===== config.mk =====
export PLATFORM = ihp-sg13g2
export DESIGN_NAME = digital_loop_filter
export DESIGN_NICKNAME = d
export VERILOG_FILES = /design/src/rtl/dlf_pkg.sv /design/src/rtl/pfd_sync.sv /design/src/rtl/digital_loop_filter.sv
export SDC_FILE = /design/constraint.sdc
export NUM_CORES = 1
export LEC_CHECK = 0
export BUFFER_PORTS_ARGS = -buffer_cell sg13g2_buf_2
export CORE_MARGIN = 20
export CORE_UTILIZATION = 67
export CTS_CLUSTER_DIAMETER = 30
export DETAILED_ROUTE_END_ITERATION = 7
export GPL_TIMING_DRIVEN = 0
export PLACE_DENSITY_LB_ADDON = 0.25
export SLEW_MARGIN = 10
export SYNTH_ARGS = -nofsm -noshare
export SYNTH_HDL_FRONTEND = slang
export SYNTH_HIERARCHICAL = 1
export SYNTH_SLANG_ARGS = --single-unit

===== constraint.sdc =====
create_clock -name clk -period 4.9 [get_ports clk]
set_input_delay 0.245 -clock clk [delete_from_list [all_inputs] [get_ports clk]]
set_output_delay 0.245 -clock clk [all_outputs]
set_load 0.02 [all_outputs]

===== src/rtl/dlf_pkg.sv =====
// Shared types, error encoding and saturation-bound helpers for the digital loop filter.
package dlf_pkg;

  typedef enum logic [1:0] {
    IDLE    = 2'd0,
    ACQUIRE = 2'd1,
    LOCKED  = 2'd2,
    HOLD    = 2'd3
  } lock_state_e;

  // Two's-complement codes for the per-clock phase error.
  localparam logic [1:0] ERR_ZERO = 2'b00;
  localparam logic [1:0] ERR_POS  = 2'b01;
  localparam logic [1:0] ERR_NEG  = 2'b11;

  function automatic logic [1:0] err_encode(input logic up_bit, input logic dn_bit);
    logic [1:0] code;
    case ({up_bit, dn_bit})
      2'b10:   code = ERR_POS;
      2'b01:   code = ERR_NEG;
      default: code = ERR_ZERO;
    endcase
    return code;
  endfunction

  function automatic int ctrl_upper(input int cw);
    return (32'sd1 <<< cw) - 32'sd1;
  endfunction

  function automatic int acc_upper(input int cw, input int frac_w, input int center);
    return (ctrl_upper(cw) - center) <<< frac_w;
  endfunction

  function automatic int acc_lower(input int frac_w, input int center);
    return -(center <<< frac_w);
  endfunction

endpackage


===== src/rtl/pfd_sync.sv =====
// Two-flop synchronizer bank bringing the asynchronous PFD pulses into the filter clock domain.
module pfd_sync #(
  parameter int W = 2
) (
  input  logic         clk,
  input  logic         rst,
  input  logic [W-1:0] din,
  output logic [W-1:0] dout
);

  logic [W-1:0] meta_r;
  logic [W-1:0] sync_r;

  // Two capture stages per bit; the first stage may go metastable.
  always_ff @(posedge clk) begin
    if (rst) begin
      meta_r <= '0;
      sync_r <= '0;
    end else begin
      meta_r <= din;
      sync_r <= meta_r;
    end
  end

  assign dout = sync_r;

endmodule


===== src/rtl/digital_loop_filter.sv =====
// Proportional-integral loop filter turning PFD up/dn pulses into a saturated DCO control word,
// with a windowed lock detector.
module digital_loop_filter
  import dlf_pkg::*;
#(
  parameter int CW          = 10,
  parameter int FRAC_W      = 6,
  parameter int KP_SHIFT    = 4,
  parameter int KI_SHIFT    = 0,
  parameter int CENTER      = 512,
  parameter int LOCK_WINDOW = 64,
  parameter int LOCK_TOL    = 2,
  parameter int LOCK_COUNT  = 4
) (
  input  logic          clk,
  input  logic          ext_rst,
  input  logic          enable,
  input  logic          freeze,
  input  logic          up,
  input  logic          dn,
  output logic [CW-1:0] ctrl_word,
  output logic          lock,
  output logic [1:0]    lock_state
);

  localparam int AW    = CW + FRAC_W + 1;
  localparam int WW    = CW + 2;
  localparam int WIN_W = $clog2(LOCK_WINDOW);
  localparam int ECW   = $clog2(LOCK_TOL + 2);
  localparam int QW    = $clog2(LOCK_COUNT + 1);

  localparam logic signed [AW-1:0] ACC_MAX  = AW'(acc_upper(CW, FRAC_W, CENTER));
  localparam logic signed [AW-1:0] ACC_MIN  = AW'(acc_lower(FRAC_W, CENTER));
  localparam logic signed [WW-1:0] CENTER_W = WW'(CENTER);
  localparam logic signed [WW-1:0] CMAX_W   = WW'(ctrl_upper(CW));
  localparam logic [WIN_W-1:0]     WIN_LAST = WIN_W'(LOCK_WINDOW - 1);
  localparam logic [ECW-1:0]       ERR_SAT  = ECW'(LOCK_TOL + 1);
  localparam logic [ECW-1:0]       ERR_TOL  = ECW'(LOCK_TOL);
  localparam logic [QW-1:0]        Q_LAST   = QW'(LOCK_COUNT - 1);

  logic [1:0]           sync_s;
  logic [1:0]           err_s;
  logic signed [AW-1:0] acc_r, acc_next_s, acc_sum_s, acc_int_s;
  logic signed [WW-1:0] prop_s, sum_s;
  logic [CW-1:0]        ctrl_r, ctrl_next_s;

  lock_state_e          state_r, state_next_s;
  logic [WIN_W-1:0]     win_r, win_next_s;
  logic [ECW-1:0]       errc_r, errc_next_s, errc_inc_s;
  logic [QW-1:0]        quiet_r, quiet_next_s;
  logic                 lock_r, lock_next_s;
  logic                 win_end_s, quiet_win_s, err_nz_s;

  pfd_sync #(.W(2)) u_sync (
    .clk  (clk),
    .rst  (ext_rst),
    .din  ({up, dn}),
    .dout (sync_s)
  );

  assign err_s     = err_encode(sync_s[1], sync_s[0]);
  assign acc_sum_s = acc_r + (AW'($signed(err_s)) <<< KI_SHIFT);

  // Integrator update with clamping, then the saturated control word.
  always_comb begin
    acc_next_s  = acc_r;
    prop_s      = '0;
    ctrl_next_s = CW'(CENTER);
    if (!enable) begin
      acc_next_s = '0;
    end else if (freeze) begin
      acc_next_s = acc_r;
    end else begin
      prop_s = WW'($signed(err_s)) <<< KP_SHIFT;
      if (acc_sum_s > ACC_MAX) begin
        acc_next_s = ACC_MAX;
      end else if (acc_sum_s < ACC_MIN) begin
        acc_next_s = ACC_MIN;
      end else begin
        acc_next_s = acc_sum_s;
      end
    end
    acc_int_s = acc_next_s >>> FRAC_W;
    sum_s     = CENTER_W + $signed(acc_int_s[WW-1:0]) + prop_s;
    if (!enable) begin
      ctrl_next_s = CW'(CENTER);
    end else if (sum_s[WW-1]) begin
      ctrl_next_s = '0;
    end else if (sum_s > CMAX_W) begin
      ctrl_next_s = CMAX_W[CW-1:0];
    end else begin
      ctrl_next_s = sum_s[CW-1:0];
    end
  end

  assign err_nz_s    = (err_s != ERR_ZERO);
  assign errc_inc_s  = (err_nz_s && (errc_r != ERR_SAT)) ? errc_r + ECW'(1) : errc_r;
  assign win_end_s   = (win_r == WIN_LAST);
  assign quiet_win_s = (errc_inc_s <= ERR_TOL);

  // Lock detector next-state: window bookkeeping and transition priority.
  always_comb begin
    state_next_s = state_r;
    win_next_s   = win_r;
    errc_next_s  = errc_r;
    quiet_next_s = quiet_r;
    lock_next_s  = lock_r;
    if (!enable) begin
      state_next_s = IDLE;
      win_next_s   = '0;
      errc_next_s  = '0;
      quiet_next_s = '0;
      lock_next_s  = 1'b0;
    end else begin
      case (state_r)
        IDLE: begin
          state_next_s = ACQUIRE;
          win_next_s   = '0;
          errc_next_s  = '0;
          quiet_next_s = '0;
          lock_next_s  = 1'b0;
        end
        ACQUIRE, LOCKED: begin
          if (freeze) begin
            state_next_s = HOLD;
          end else if (win_end_s) begin
            win_next_s  = '0;
            errc_next_s = '0;
            if (!quiet_win_s) begin
              state_next_s = ACQUIRE;
              quiet_next_s = '0;
              lock_next_s  = 1'b0;
            end else if (state_r == ACQUIRE && quiet_r == Q_LAST) begin
              state_next_s = LOCKED;
              quiet_next_s = '0;
              lock_next_s  = 1'b1;
            end else if (state_r == ACQUIRE) begin
              quiet_next_s = quiet_r + QW'(1);
            end else begin
              quiet_next_s = quiet_r;
            end
          end else begin
            win_next_s  = win_r + WIN_W'(1);
            errc_next_s = errc_inc_s;
          end
        end
        HOLD: begin
          if (!freeze) begin
            state_next_s = ACQUIRE;
            win_next_s   = '0;
            errc_next_s  = '0;
            lock_next_s  = 1'b0;
          end else begin
            state_next_s = HOLD;
          end
        end
        default: begin
          state_next_s = IDLE;
          lock_next_s  = 1'b0;
        end
      endcase
    end
  end

  // State and output registers with synchronous reset.
  always_ff @(posedge clk) begin
    if (ext_rst) begin
      acc_r   <= '0;
      ctrl_r  <= CW'(CENTER);
      state_r <= IDLE;
      win_r   <= '0;
      errc_r  <= '0;
      quiet_r <= '0;
      lock_r  <= 1'b0;
    end else begin
      acc_r   <= acc_next_s;
      ctrl_r  <= ctrl_next_s;
      state_r <= state_next_s;
      win_r   <= win_next_s;
      errc_r  <= errc_next_s;
      quiet_r <= quiet_next_s;
      lock_r  <= lock_next_s;
    end
  end

  assign ctrl_word  = ctrl_r;
  assign lock       = lock_r;
  assign lock_state = state_r;

endmodule


Word level (Yosys, flattened, before mapping):

Index checks and enable logic that the tools add are counted.

* register bits after elaboration: 45
* latch bits: 0
* memory bits (writable): 0
* bits in read-only memories: 0
* bits of input ports: 6
* output and inout bits: 13
* logic and storage cells: 85
* memories: 0

* add/subtract/negate cells: 6
* multiply operators: 0
* div/mod/pow operators: 0
* $lt $le $gt $ge: 4
* equality and inequality tests: 15
* shift-type cells: 0
* muxes and demuxes: 36
* bitwise operators: 1
* reductions and logical operators: 12

Operator list (count)
* $mux 17: 4
* $mux 12: 2
* $mux 10: 2
* $mux 2: 9
* $mux 6: 3
* $pmux 6 s3: 1
* $add 17x2->17: 1
* $gt 17x16->1 const B: 1
* $lt 17x16->1 const B: 1
* $mux 3: 5
* $add 11x11->12 const A: 1
* $add 12x12->12: 1
* $gt 12x11->1 const B: 1
* $pmux 2 s3: 2
* $ne 2x2->1 const B: 4
* $ne 4x4->1 const B: 2
* $reduce_and 4->1: 2
* $add 6x1->6 const B: 1
* $eq 2x2->1 const B: 3
* $eq 6x6->1 const B: 1
* $ne 3x3->1 const B: 2
* $pmux 3 s2: 1
* $mux 1: 5
* $eq 2x1->1 const B: 2
* other kinds (13): 17

Depth between registers and ports, before layout:

Gate-level depths: netlist (run 1).

* depth after elaboration: 13
* depth in mapped cells: 17

Modules after synthesis:

Netlist (run 1), hierarchy kept.

Modules (own cells, without submodules)
* digital_loop_filter: times used 1, cells an instance 448, area each 6213.8 µm², sequential area each 2008.5 µm²
* pfd_sync: times used 1, cells an instance 9, area each 239.5 µm², sequential area each 196.0 µm²

Worst setup path before layout (run 1):

No wires, ideal clock.

* path type: register to register
* from: reg acc_r[0]
* to: reg ctrl_r[0], in the netlist ctrl_word[0]
* library setup time: 121 ps
* arrival time: 2096 ps
* slack: 2682 ps
* stages on the path, launching flop included: 14
* period minus slack after synthesis: 2218 ps
* path through: dfrbpq_1 > buf_16 > nand4_1 > nor4_2 > a221oi_1 > nor4_2 > nor3_2 > o21ai_1 > a221oi_1 > nor2_2 > nand3_1 > a21o_1 > buf_8 > a21oi_2

* longest elaborated chain between the ends: 10
* elaborated cells on any way between the ends: 12
* those cells by class: add/sub (3); order compare (3); mux (5); reduce/logical (1)

RTL lines
* start, declared: RTL line digital_loop_filter.sv:43 `logic signed [AW-1:0] acc_r, acc_next_s, acc_sum_s, acc_int_s;`
* start signal, assigned: RTL line digital_loop_filter.sv:176 `acc_r <= acc_next_s;`
* $add 17x2->17 *: RTL line digital_loop_filter.sv:62 `assign acc_sum_s = acc_r + (AW'($signed(err_s)) <<< KI_SHIFT);`
* $lt 17x16->1: RTL line digital_loop_filter.sv:77 `end else if (acc_sum_s < ACC_MIN) begin`
* $mux 17: RTL line digital_loop_filter.sv:77
* $mux 17 *: RTL line digital_loop_filter.sv:75 `if (acc_sum_s > ACC_MAX) begin`
* $mux 17 *: RTL line digital_loop_filter.sv:71 `end else if (freeze) begin`
* $mux 17 *: RTL line digital_loop_filter.sv:69 `if (!enable) begin`
* $add 11x11->12 *: RTL line digital_loop_filter.sv:84 `sum_s = CENTER_W + $signed(acc_int_s[WW-1:0]) + prop_s;`
* $add 12x12->12 *: RTL line digital_loop_filter.sv:84
* $gt 12x11->1: RTL line digital_loop_filter.sv:89 `end else if (sum_s > CMAX_W) begin`
* $mux 10: RTL line digital_loop_filter.sv:89
* end signal, assigned: RTL line digital_loop_filter.sv:169 `ctrl_r <= CW'(CENTER);`
* end signal, assigned: RTL line digital_loop_filter.sv:177 `ctrl_r <= ctrl_next_s;`
* end, declared: RTL line digital_loop_filter.sv:45 `logic [CW-1:0] ctrl_r, ctrl_next_s;`

Every way passes the cells marked *; elsewhere a longest branch is shown, timed or not.
A chain may end at the register's enable or synchronous reset.

Worst setup path after layout (run 1):

* from: reg acc_r[0]
* to: reg ctrl_r[2], in the netlist ctrl_word[2]

Same word-level chain as after synthesis.

==> implementation parameters, run 1 <==
Parameter                              Value

Outcome
  Outcome ... complete, no violations

Timing
  WHS ... 0.155 ns
  Transition time at the pin with the least slew margin ... approximately 0.47 ns
  Setup repair after global routing missed its margin ... false
  Total count of hold-check failures in the final report ... 0
  Setup TNS ... 0 ns
  Max-fanout violation count ... 0
  Period Utilization, post-route ... 65.8%
  Max Transition Viols Final ... 0
  Final worst slack ... 1.68 ns
  Final clock skew ... 0.00858 ns
  Final critical delay including setup and external delays ... between 3 and 4 ns
  Setup violators final ... 0
  Headroom to the max-slew limit ... approximately four fifths
  Max Fclk ... 310 MHz

Power and ir drop
  Overall Power ... 774 uW
  Sequential share of power ... 65.6%
  Worst VDD drop ... 1.72 mV
  Switching part of the total ... 20.1%
  Clock share of power ... between 20% and 30%
  Internal power of the cells ... 618 uW
  Leakage power ... roughly 170 nW
  Sw power ... 156 uW
  PwrDens ... 108 nW/um^2
  Fraction of power consumed by combinational cells ... 14.4%

Clock network
  PostCTS Resize Cnt ... 0
  Clock latency reported for the late side of the worst-skew pair ... 0.23 ns
  Clock buffers created by TritonCTS ... 9
  Setup fix buffers added after clock tree synthesis ... 0
  Cts hold-fix bufs ... 0
  Total number of H-tree levels ... 3
  TritonCTS sink count ... 45
  Largest buffer count on any clock path ... 2
  TritonCTS clock tree ... done
  Clock tree root driver cell ... sg13g2_buf_4
  Clock edge transition at the registers on the reported setup and hold paths ... 0.05 ns

Synth
  YS warnings ... 4
  Cell area after synthesis ... 6450 um^2
  Number of unique standard cell types used by synthesis ... 43
  Sequential cell area fraction in the yosys report ... 34.2%
  Number of instances in the synthesized netlist ... 457
  FF+latch count, synth ... 45
  Primary flip-flop cell chosen by synthesis mapping ... sg13g2_dfrbpq_1
  Post-synthesis area per instance ... 14.1 um^2

Critical path
  Number of gates on the worst path with buffers counted ... 15
  Crit path max-delay cell type ... sg13g2_nor4_2
  Critical path endpoint category ... register
  Crit Path Max Fanout ... 8
  Worst setup path class ... reg2reg
  Internal reg-to-reg setup slack ... 1.68 ns
  Arrival time worst endpoint ... 3.32 ns
  Reg2Reg Launch Point ... acc_r[0]$_SDFFE_PP0N_
  CP startpoint kind ... register
  Ordered cell list for the critical path ... buf_16 -> buf_1 -> nand4_1 -> nor4_2 -> a221oi_1 -> nor4_2 -> nor3_2 -> o21ai_1 -> a221oi_1 -> nor2_2 -> nand3_1 -> a21o_1 -> buf_8 -> buf_1 -> a21oi_2
  Reg2reg end ... ctrl_word[2]$_SDFF_PP0_
  Count of buffer and inverter cells on the critical path ... 4
  Required @ worst endpoint ... 5.00 ns
  Register-to-Register Path Depth ... 15
  Crit path largest cell delay ... 0.45 ns
  Critical path's top delay family ... simple AND/OR/NAND/NOR gates

Cells and area
  Filler-free cell count of the finished design ... 546
  Number of nets in the finished design ... 551
  Post-route design area ... between 7000 and 8000 um^2
  Final cell utilization of the core ... around 78%
  Post-synthesis to final-layout area growth ... 11.4%
  Filler Cell Count ... 416
  Number of antenna cells inserted ... 0
  Fraction of final layout cells sized beyond drive strength 1 ... about 14%

Route
  WL final ... 12.2 mm
  Via count ... 3471
  Residual antenna-violating net count after detailed routing ... 0
  Drt first-iter violations ... 254
  Wirelength per Cell ... 22.4 um
  1st-pass router iterations ... 5
  Routed via count divided by cell count ... 6.36
  Number of design rule violations left after detail routing ... 0

Floorplan
  Chip Width ... ~140 um
  Boundary Pins ... 19
  Die footprint ... 19100 um^2
  Placement Rows ... 25
  Number of well taps ... 0
  Core outline area ... just over 9000 um^2
  Initial Utilization ... a little over two thirds
  Chip height ... 138 um

Global routing
  Via count of the first global-routing pass ... 3372
  Overflow after GRT ... 0
  Wire length of the first global-routing pass ... 20.1 mm
  Antenna violations before repair ... 0
  Global Route Usage Sum ... 8.93%
  Largest net degree at the start of global routing ... 9

Worst hold path
  Min-Delay Endpoint ... u_sync/meta_r[1]$_SDFF_PP0_
  Hold crit path type ... in2reg
  Start point of the worst hold path ... ext_rst
  Worst hold path cell count ... 2

Placed design
  Placer Congestion ... 0.485
  Post-placement setup slack ... between 1.5 and 2 ns
  Half-perimeter wire length of the detailed placement result ... 9.51 mm
  Port bufs ... 16
  Placed cell count ... 534
  Instance area at placement ... a little over 7000 um^2

Flow run
  # Max-Cap Violations ... 0
## cell families after synthesis
logic type                count (synthesis)  synth area share (%)
and+or+nand+nor                         198                  28.7
AOI/OAI and AO/OA                       130                  20.8
buffers and inverters                    54                  9.50
DFF                                      45                  34.2
xor gates and xnor gates                 22                  4.95
muxes                                     6                  1.74
other                                     2                 0.225
## how the worst max path moves through the flow
stage | startpoint | to | slack (ns)
after detailed placement | acc_r[0]$_SDFFE_PP0N_ | ctrl_word[2]$_SDFF_PP0_ | 1.77
final | acc_r[0]$_SDFFE_PP0N_ | ctrl_word[2]$_SDFF_PP0_ | 1.68
after CTS | acc_r[0]$_SDFFE_PP0N_ | ctrl_word[2]$_SDFF_PP0_ | 1.75
after global placement | acc_r[0]$_SDFFE_PP0N_ | ctrl_word[4]$_SDFF_PP0_ | 2.24
after global routing | acc_r[0]$_SDFFE_PP0N_ | ctrl_word[2]$_SDFF_PP0_ | 1.43
after floorplan | acc_r[0]$_SDFFE_PP0N_ | ctrl_word[0]$_SDFF_PP0_ | 2.68
## per-layer routing
metal / vias to the layer above / track usage, % / routed length (um)
Metal5: - / 0.148 / 92
Metal4: 12 / 0.412 / 864
Metal3: 162 / 13.7 / 5280
Metal2: 1536 / 22.6 / 5980
Metal1: 1761 / - / -
## flip-flops by register name, summed over array words and instances (netlist names)
name           cells
acc_r             17
ctrl_word         10
win_r              6
quiet_r            3
errc_r             2
lock_state         2
u_sync/dout        2
u_sync/meta_r      2
lock               1
## power by group through the flow
stage	logic, mW	registers (mW)	clock network [mW]
6_report	0.111	0.508	0.155
5_1_grt	0.122	0.508	0.174
4_1_cts	0.109	0.508	0.160
3_5_place_dp	0.108	0.515	0
3_3_place_gp	0.102	0.514	0
2_1_floorplan	0.0810	0.516	0
## synthesized netlist by cell type (5+ instances only)
| master | number | area (um^2) |
|---|---|---|
| sg13g2_a21o_1 | 15 | 191 |
| sg13g2_nand2b_1 | 13 | 118 |
| sg13g2_a21oi_2 | 10 | 145 |
| sg13g2_xnor2_1 | 16 | 232 |
| sg13g2_nor2_1 | 42 | 305 |
| sg13g2_a22oi_1 | 14 | 152 |
| sg13g2_a221oi_1 | 5 | 72.6 |
| sg13g2_dfrbpq_1 | 45 | 2200 |
| sg13g2_nand2_1 | 28 | 203 |
| sg13g2_nor2b_1 | 12 | 109 |
| sg13g2_nand3b_1 | 6 | 76.2 |
| sg13g2_buf_4 | 9 | 131 |
| sg13g2_buf_8 | 8 | 189 |
| sg13g2_nand4_1 | 12 | 131 |
| sg13g2_inv_1 | 11 | 59.9 |
| sg13g2_nor3_1 | 15 | 136 |
| sg13g2_nand3_1 | 18 | 163 |
| sg13g2_o21ai_1 | 40 | 363 |
| sg13g2_a21oi_1 | 46 | 417 |
| sg13g2_buf_1 | 18 | 131 |
| sg13g2_and2_1 | 19 | 172 |
| sg13g2_xor2_1 | 6 | 87.1 |
## cells in the final DEF (no fill, tap or decap), drive strengths merged
| master | n |
|---|---|
| buf | 83 |
| a21oi | 56 |
| dfrbpq | 45 |
| tiehi | 45 |
| nor2 | 44 |
| o21ai | 40 |
| nand2 | 29 |
| and2 | 19 |
| nand3 | 18 |
| nor3 | 18 |
| inv | 17 |
| xnor2 | 16 |
| a21o | 15 |
| a22oi | 14 |
| nand2b | 13 |
| nor2b | 13 |
| nand4 | 12 |
| xor2 | 6 |
| nand3b | 6 |
| mux2 | 6 |
| nor4 | 6 |
| or2 | 6 |
| a221oi | 5 |
| and3 | 4 |
| or4 | 4 |
| or3 | 4 |
| and4 | 2 |
## final cells by class
cell class              instances  area (um^2)  area share, %
plain buffers                  40          532           7.40
clock buffers                   9          131           1.82
clock inverters                 3         16.3          0.227
inverters                      14         81.6           1.14
multi-input cells             356         3620           50.4
flip-flops and latches         45         2200           30.7
tie cells                      45          327           4.54
repair buffers                 34          276           3.84
Note: power is estimated with default switching activity, not from simulation.
==> inputs of run 2 (changes only) <==
--- a/config.mk
+++ b/config.mk
@@ -7,7 +7,7 @@
 export LEC_CHECK = 0
 export BUFFER_PORTS_ARGS = -buffer_cell sg13g2_buf_2
 export CORE_MARGIN = 20
-export CORE_UTILIZATION = 67
+export CORE_UTILIZATION = 62
 export CTS_CLUSTER_DIAMETER = 30
 export DETAILED_ROUTE_END_ITERATION = 7
 export GPL_TIMING_DRIVEN = 0
==> constraint.sdc (replaced) <==
create_clock -name clk -period 3.03 [get_ports clk]
set_input_delay 0.1515 -clock clk [delete_from_list [all_inputs] [get_ports clk]]
set_output_delay 0.1515 -clock clk [all_outputs]
set_load 0.02 [all_outputs]
==> implementation parameters, run 2 (synthesis results as in run 1) <==
Parameter                              Value

Critical path
  Capturing element of the worst setup path ... ctrl_word[1]$_SDFF_PP0_
  CP startpoint kind ... register
  Reg2reg end ... ctrl_word[1]$_SDFF_PP0_
  Register-to-Register Path Depth ... 19 (+4)
  Arrival time worst endpoint ... 2.99 ns (-0.33 ns)
  Worst setup path class ... reg2reg
  Crit Path Max Fanout ... 8 (unchanged)
  Reg2Reg Launch Point ... acc_r[0]$_SDFFE_PP0N_
  Internal reg-to-reg setup slack ... 0.14 ns (-1.54 ns)
  Required @ worst endpoint ... 3.13 ns (-1.87 ns)
  Critical path endpoint category ... register
  CP Launch Point ... acc_r[0]$_SDFFE_PP0N_

Timing
  Headroom to the max-slew limit ... 86.8% (+5.5 points)
  Final critical delay including setup and external delays ... 2.89 ns (-0.334 ns)
  Setup repair after global routing missed its margin ... false
  Final worst slack ... 0.142 ns (-1.54 ns)
  Period Utilization, post-route ... 95.3% (+30 points)
  Total count of hold-check failures in the final report ... 0 (unchanged)
  WHS ... 0.0704 ns (-0.0843 ns)
  Max Fclk ... 346 MHz (+12%)
  Setup violators final ... 0 (unchanged)
  Max-fanout violation count ... 0 (unchanged)
  Max Transition Viols Final ... 0 (unchanged)
  Final clock skew ... 0.00900 ns (+0.000416 ns)
  Transition time at the pin with the least slew margin ... 0.332 ns (-0.137 ns)

Outcome
  Outcome ... complete, no violations

Placed design
  Port bufs ... 16 (unchanged)
  Half-perimeter wire length of the detailed placement result ... 9.53 mm (+0.28%)
  Placed cell count ... 533 (-0.19%)
  Placer Congestion ... 0.496 (+2.1%)
  Post-placement setup slack ... -0.0386 ns (-1.81 ns)

Cells and area
  Most used cells in the layout excluding fill and tap cells ... 46 x sg13g2_a21oi_1, 45 x sg13g2_dfrbpq_1, 45 x sg13g2_tiehi, 42 x sg13g2_nor2_1, 40 x sg13g2_o21ai_1
  Filler Cell Count ... 492 (+18%)
  Max FFs per register ... 17 (unchanged)
  Filler-free cell count of the finished design ... 557 (+2.0%)
  Fraction of final layout cells sized beyond drive strength 1 ... 15.4% (+1.3 points)
  Final cell utilization of the core ... 72.9% (-4.8 points)
  Register with the most flip-flops ... acc_r
  Post-synthesis to final-layout area growth ... 13.0%
  Most frequent standard cell in the layout excluding fill and tap cells ... sg13g2_a21oi_1
  Number of nets in the finished design ... 562 (+2.0%)
  Number of antenna cells inserted ... 0 (unchanged)
  Area occupied by multi-input gates ... 3630 um^2 (+0.30%)
  Storage cell area ... 2200 um^2 (unchanged)

Route
  Routed via count divided by cell count ... 6.28 (-1.3%)
  Number of design rule violations left after detail routing ... 0 (unchanged)
  Total Metal4 wirelength after detailed routing ... 665 um (-23%)
  Wirelength per Cell ... 22.5 um (+0.64%)
  Residual antenna-violating net count after detailed routing ... 0 (unchanged)
  Uppermost layer routed ... Metal5
  Drt first-iter violations ... 304 (+20%)
  Via count ... 3496 (+0.72%)
  1st-pass router iterations ... 4 (-1)
  Detailed-routing wirelength on Metal2 ... 6.42 mm (+7.4%)
  Metal3 layer wire length in the routed design ... 5.42 mm (+2.7%)
  WL final ... 12.5 mm (+2.7%)

Clock network
  TritonCTS clock tree ... done
  Cts hold-fix bufs ... 0 (unchanged)
  Clock tree root driver cell ... sg13g2_buf_4
  Clock latency reported for the late side of the worst-skew pair ... 0.23 ns (about the same)
  Clock buffers created by TritonCTS ... 9 (unchanged)
  Clock edge transition at the registers on the reported setup and hold paths ... 0.05 ns (about the same)
  Total number of H-tree levels ... 3 (unchanged)
  TritonCTS sink count ... 45 (unchanged)
  Largest buffer count on any clock path ... 2 (unchanged)

Floorplan
  Chip height ... 142 um (+2.8%)
  Core outline area ... 10000 um^2 (+8.1%)
  Die footprint ... 20200 um^2 (+5.7%)
  Initial Utilization ... 64.5% (-5.2 points)
  Chip Width ... 142 um (+2.8%)
  Placement Rows ... 26 (+4.0%)
  Boundary Pins ... 19 (unchanged)
  Number of well taps ... 0 (unchanged)

Flow run
  # Max-Cap Violations ... 0 (unchanged)

Global routing
  Global Route Usage Sum ... 8.89% (-0.039 points)
  Antenna violations before repair ... 0 (unchanged)
  Overflow after GRT ... 0 (unchanged)
  Wire length of the first global-routing pass ... 20.6 mm (+2.5%)
  Via count of the first global-routing pass ... 3461 (+2.6%)
  Largest net degree at the start of global routing ... 10 (+1)

Power and ir drop
  PwrDens ... 172 nW/um^2 (+60%)
  Worst VDD drop ... 1.72 mV (about the same)
  Overall Power ... 1.25 mW (+62%)
  Leakage power ... 204 nW (+19%)

Worst hold path
  Hold crit path type ... in2reg
  Worst hold path cell count ... 2 (unchanged)
run 2: changes by cell type in the layout (fill, tap and decap cells not counted), sizes merged:
cell / delta
buf: +11
run 2: final cells by class:
cell class,count,area share [%]
timing repair buffer,46,5.15
multi-input combinational,356,49.8
sequential,45,30.2
tie,45,4.48
inverter,14,1.12
buffer,39,7.21
clock inverter,3,0.224
clock buffer,9,1.79
run 2: worst min path at each step:
stage	startpoint	end	slack, ns
4_1_cts	ext_rst	u_sync/dout[0]$_SDFF_PP0_	0.05
6_report	ext_rst	u_sync/dout[1]$_SDFF_PP0_	0.07
3_5_place_dp	u_sync/meta_r[0]$_SDFF_PP0_	u_sync/dout[0]$_SDFF_PP0_	0.25
2_1_floorplan	ext_rst	u_sync/dout[0]$_SDFF_PP0_	0.20
3_3_place_gp	u_sync/meta_r[1]$_SDFF_PP0_	u_sync/dout[1]$_SDFF_PP0_	0.25
5_1_grt	dn	u_sync/meta_r[0]$_SDFF_PP0_	0.04
run 2: metal layers:
layer | vias to the layer above | track usage [%]
Metal1 | 1781 | -
Metal2 | 1562 | 22.7
Metal3 | 148 | 13.8
Metal4 | 5 | 0.164
Metal5 | - | 0
run 2: power by group:
group          switching [mW]  internal, mW
combinational           0.112        0.0727
sequential            0.00488         0.817
clock                   0.136         0.112
total                   0.253          1.00
run 2: what timing repair did:
| action | 4_1_cts | 5_1_grt |
|---|---|---|
| pin swaps | 2 | 2 |
| gates resized for setup | 0 | 5 |
| gates cloned | 0 | 0 |
| setup buffers | 5 | 7 |
| endpoints found under the hold margin | 0 | 0 |
| endpoints found under the setup margin | 8 | 10 |
run 2: worst max-delay path: stages, from the launching register on:
cell and delay [ns]:
sg13g2_dfrbpq_1 0.22, sg13g2_buf_16 0.09, sg13g2_buf_1 0.15, sg13g2_nand4_1 0.23
sg13g2_buf_1 0.12, sg13g2_or3_2 0.18, sg13g2_a22oi_1 0.15, sg13g2_nor2b_1 0.16
sg13g2_a21o_1 0.09, sg13g2_buf_1 0.14, sg13g2_nand3_1 0.10, sg13g2_buf_2 0.13
sg13g2_a21oi_1 0.13, sg13g2_a21o_1 0.18, sg13g2_nand3b_1 0.11, sg13g2_o21ai_1 0.13
sg13g2_a21o_1 0.15, sg13g2_buf_4 0.10, sg13g2_buf_2 0.15, sg13g2_a21oi_2 0.05
run 2: through the flow:
step / area [um^2] / setup TNS [ns]
6_report: 7290 / 0
3_5_place_dp: 7030 / -0.225
3_3_place_gp: 6910 / 0
5_1_grt: 7290 / 0
2_1_floorplan: 6770 / 0
4_1_cts: 7220 / 0
==> inputs of run 3 (changes only) <==
--- a/config.mk
+++ b/config.mk
@@ -5,11 +5,12 @@
 export SDC_FILE = /design/constraint.sdc
 export NUM_CORES = 1
 export LEC_CHECK = 0
-export BUFFER_PORTS_ARGS = -buffer_cell sg13g2_buf_2
+export CORE_ASPECT_RATIO = 2
 export CORE_MARGIN = 20
-export CORE_UTILIZATION = 62
+export CORE_UTILIZATION = 64
 export CTS_CLUSTER_DIAMETER = 30
 export DETAILED_ROUTE_END_ITERATION = 7
+export DONT_BUFFER_PORTS = 1
 export GPL_TIMING_DRIVEN = 0
 export PLACE_DENSITY_LB_ADDON = 0.25
 export SLEW_MARGIN = 10
==> implementation parameters, run 3 (synthesis results as in run 1) <==
Parameter                              Value

Timing
  Setup TNS ... 0 ns (unchanged)
  Final critical delay including setup and external delays ... 2.81 ns (-0.0792 ns)
  Final clock skew ... 0.00394 ns (-0.00506 ns)
  Max Fclk ... 356 MHz (+2.8%)
  Setup repair after global routing missed its margin ... false
  Headroom to the max-slew limit ... 86.1% (-0.70 points)
  Max-fanout violation count ... 0 (unchanged)
  Period Utilization, post-route ... 92.7% (-2.6 points)
  Transition time at the pin with the least slew margin ... 0.350 ns (+0.0176 ns)
  Max Transition Viols Final ... 0 (unchanged)
  Setup violators final ... 0 (unchanged)
  Total count of hold-check failures in the final report ... 0 (unchanged)
  Final worst slack ... 0.222 ns (+0.0792 ns)
  WHS ... 0.126 ns (+0.0551 ns)

Floorplan
  Placement Rows ... 36 (+38%)
  Core outline area ... 9600 um^2 (-4.0%)
  Die footprint ... 20200 um^2 (+0.17%)
  Boundary Pins ... 19 (unchanged)
  Chip Width ... 111 um (-22%)
  Chip height ... 182 um (+28%)
  Initial Utilization ... 67.2% (+2.7 points)
  Number of well taps ... 0 (unchanged)

Outcome
  Outcome ... complete, no violations

Clock network
  Clock latency reported for the late side of the worst-skew pair ... 0.24 ns (about the same)
  Largest buffer count on any clock path ... 2 (unchanged)
  TritonCTS clock tree ... done
  Total number of H-tree levels ... 3 (unchanged)
  Clock buffers created by TritonCTS ... 9 (unchanged)
  Clock edge transition at the registers on the reported setup and hold paths ... 0.05 ns (about the same)
  Clock tree root driver cell ... sg13g2_buf_4
  TritonCTS sink count ... 45 (unchanged)

Power and ir drop
  Sw power ... 248 uW (-1.8%)
  Clock share of power ... 19.7% (about the same)
  PwrDens ... 174 nW/um^2 (+0.99%)
  Worst VDD drop ... 4.68 mV (+170%)
  Sequential share of power ... 66.2% (+0.7 points)
  Leakage power ... 186 nW (-8.8%)
  Switching part of the total ... 19.9% (-0.27 points)
  Fraction of power consumed by combinational cells ... 14.1% (-0.6 points)
  Internal power of the cells ... 1000 uW (-0.19%)

Cells and area
  Post-route design area ... 7190 um^2 (-1.5%)
  Number of nets in the finished design ... 548 (-2.5%)
  Register with the most flip-flops ... acc_r
  Number of antenna cells inserted ... 0 (unchanged)
  Filler Cell Count ... 463 (-5.9%)
  Filler-free cell count of the finished design ... 543 (-2.5%)
  Most frequent standard cell in the layout excluding fill and tap cells ... sg13g2_a21oi_1
  Max FFs per register ... 17 (unchanged)
  Post-synthesis to final-layout area growth ... 11.3%
  Most used cells in the layout excluding fill and tap cells ... 46 x sg13g2_a21oi_1, 45 x sg13g2_dfrbpq_1, 45 x sg13g2_tiehi, 42 x sg13g2_nor2_1, 40 x sg13g2_o21ai_1
  Fraction of final layout cells sized beyond drive strength 1 ... 12.9% (-2.5 points)
  Storage cell area ... 2200 um^2 (unchanged)
  Area occupied by multi-input gates ... 3630 um^2 (-0.15%)

Worst hold path
  Start point of the worst hold path ... freeze
  Hold crit path type ... in2reg

Placed design
  Port bufs ... 0 (-16)
  Placed cell count ... 518 (-2.8%)
  Post-placement setup slack ... -0.0999 ns (-0.0612 ns)
  Half-perimeter wire length of the detailed placement result ... 10.0 mm (+5.1%)
  Placer Congestion ... 0.505 (+1.9%)
  Instance area at placement ... 6900 um^2 (-2.0%)

Critical path
  Arrival time worst endpoint ... 2.93 ns (-0.06 ns)
  Critical path endpoint category ... register
  Required @ worst endpoint ... 3.15 ns (+0.02 ns)
  Most common cell type on the critical path ... sg13g2_buf_1
  CP Launch Point ... acc_r[4]$_SDFFE_PP0N_
  Count of buffer and inverter cells on the critical path ... 7 (unchanged)
  Crit path largest cell delay ... 0.20 ns (-0.03 ns)
  CP startpoint kind ... register
  Crit Path Max Fanout ... 8 (unchanged)
  Critical path's top delay family ... buffers and inverters
  Ordered cell list for the critical path ... buf_8 -> buf_1 -> nand4_1 -> buf_1 -> or3_2 -> a22oi_1 -> nor2b_1 -> a21o_1 -> buf_1 -> nand3_1 -> buf_1 -> a21oi_1 -> a21o_1 -> nand3b_1 -> o21ai_1 -> a21o_1 -> buf_4 -> buf_2 -> a21oi_2
  Crit path max-delay cell type ... sg13g2_nand4_1
  Reg2Reg Launch Point ... acc_r[4]$_SDFFE_PP0N_
  Worst setup path class ... reg2reg

Route
  Routed via count divided by cell count ... 6.44 (+2.6%)
  Wirelength per Cell ... 23.4 um (+4.0%)
  Via count ... 3497 (+0.029%)
  Drt first-iter violations ... 304 (unchanged)
  1st-pass router iterations ... 5 (+1)
  Number of design rule violations left after detail routing ... 0 (unchanged)
  Residual antenna-violating net count after detailed routing ... 0 (unchanged)
  WL final ... 12.7 mm (+1.4%)

Global routing
  Overflow after GRT ... 0 (unchanged)
  Global Route Usage Sum ... 9.08% (+0.19 points)
  Antenna violations before repair ... 0 (unchanged)
  Largest net degree at the start of global routing ... 9 (-1)
  Via count of the first global-routing pass ... 3241 (-6.4%)
  Wire length of the first global-routing pass ... 20.4 mm (-1.2%)

Flow run
  # Max-Cap Violations ... 0 (unchanged)
## run 3: changes by cell type in the layout (fill, tap and decap cells not counted), sizes merged
cell,delta
buf,-17
dlygate4sd3,+3
## run 3: power by group through the flow
stage / registers [mW] / clock network [mW] / logic [mW]
global route: 0.826 / 0.278 / 0.194
CTS: 0.826 / 0.252 / 0.171
finish: 0.826 / 0.246 / 0.176
global placement: 0.836 / 0 / 0.157
detailed placement: 0.837 / 0 / 0.166
floorplan: 0.834 / 0 / 0.131
## run 3: layout make-up
type	count	area share [%]
Clock buffer	9	1.82
Sequential cell	45	30.7
Timing Repair Buffer	31	3.71
Clock inverter	3	0.227
Buffer	40	7.40
Tie cell	45	4.55
Multi-Input combinational cell	356	50.5
Inverter	14	1.14
## run 3: worst paths after layout
check,endpoint,slack [ns],cells past startpoint
min reg2reg,u_sync/dout[0]$_SDFF_PP0_,0.27,1
min,acc_r[11]$_SDFF_PP0_,0.13,3
max reg2reg,ctrl_word[3]$_SDFF_PP0_,0.22,19
max,ctrl_word[3]$_SDFF_PP0_,0.22,19
## run 3: through the flow
| step | power (mW) | utilization (%) |
|---|---|---|
| after floorplan | 0.965 | - |
| after global placement | 0.993 | 70.5 |
| after global routing | 1.30 | 74.8 |
| after CTS | 1.25 | 74.5 |
| after detailed placement | 1.00 | 71.8 |
| final | 1.25 | 74.8 |
## run 3: repair_timing
item                                   CTS  global route
endpoints found under the hold margin    4             0
gates resized for setup                  0             6
setup endpoints to repair                8             8
hold buffers                             3             0
pin swaps                                3             4
setup buffers                            7             3
## run 3: per-layer routing
layer   up-vias  GRT usage (%)  wire length, um
Metal1     1758              -                -
Metal4        2          0.823             1570
Metal5        -              0               10
Metal3      223           10.4             4250
Metal2     1514           27.4             6880
## run 3: worst register-to-register path: cells and delay by family, from the launching register on
family | cells | stage delay (ns)
compound gates | 7 | 0.84
buf+inv | 7 | 0.87
simple gates | 5 | 0.77
flops | 1 | 0.19
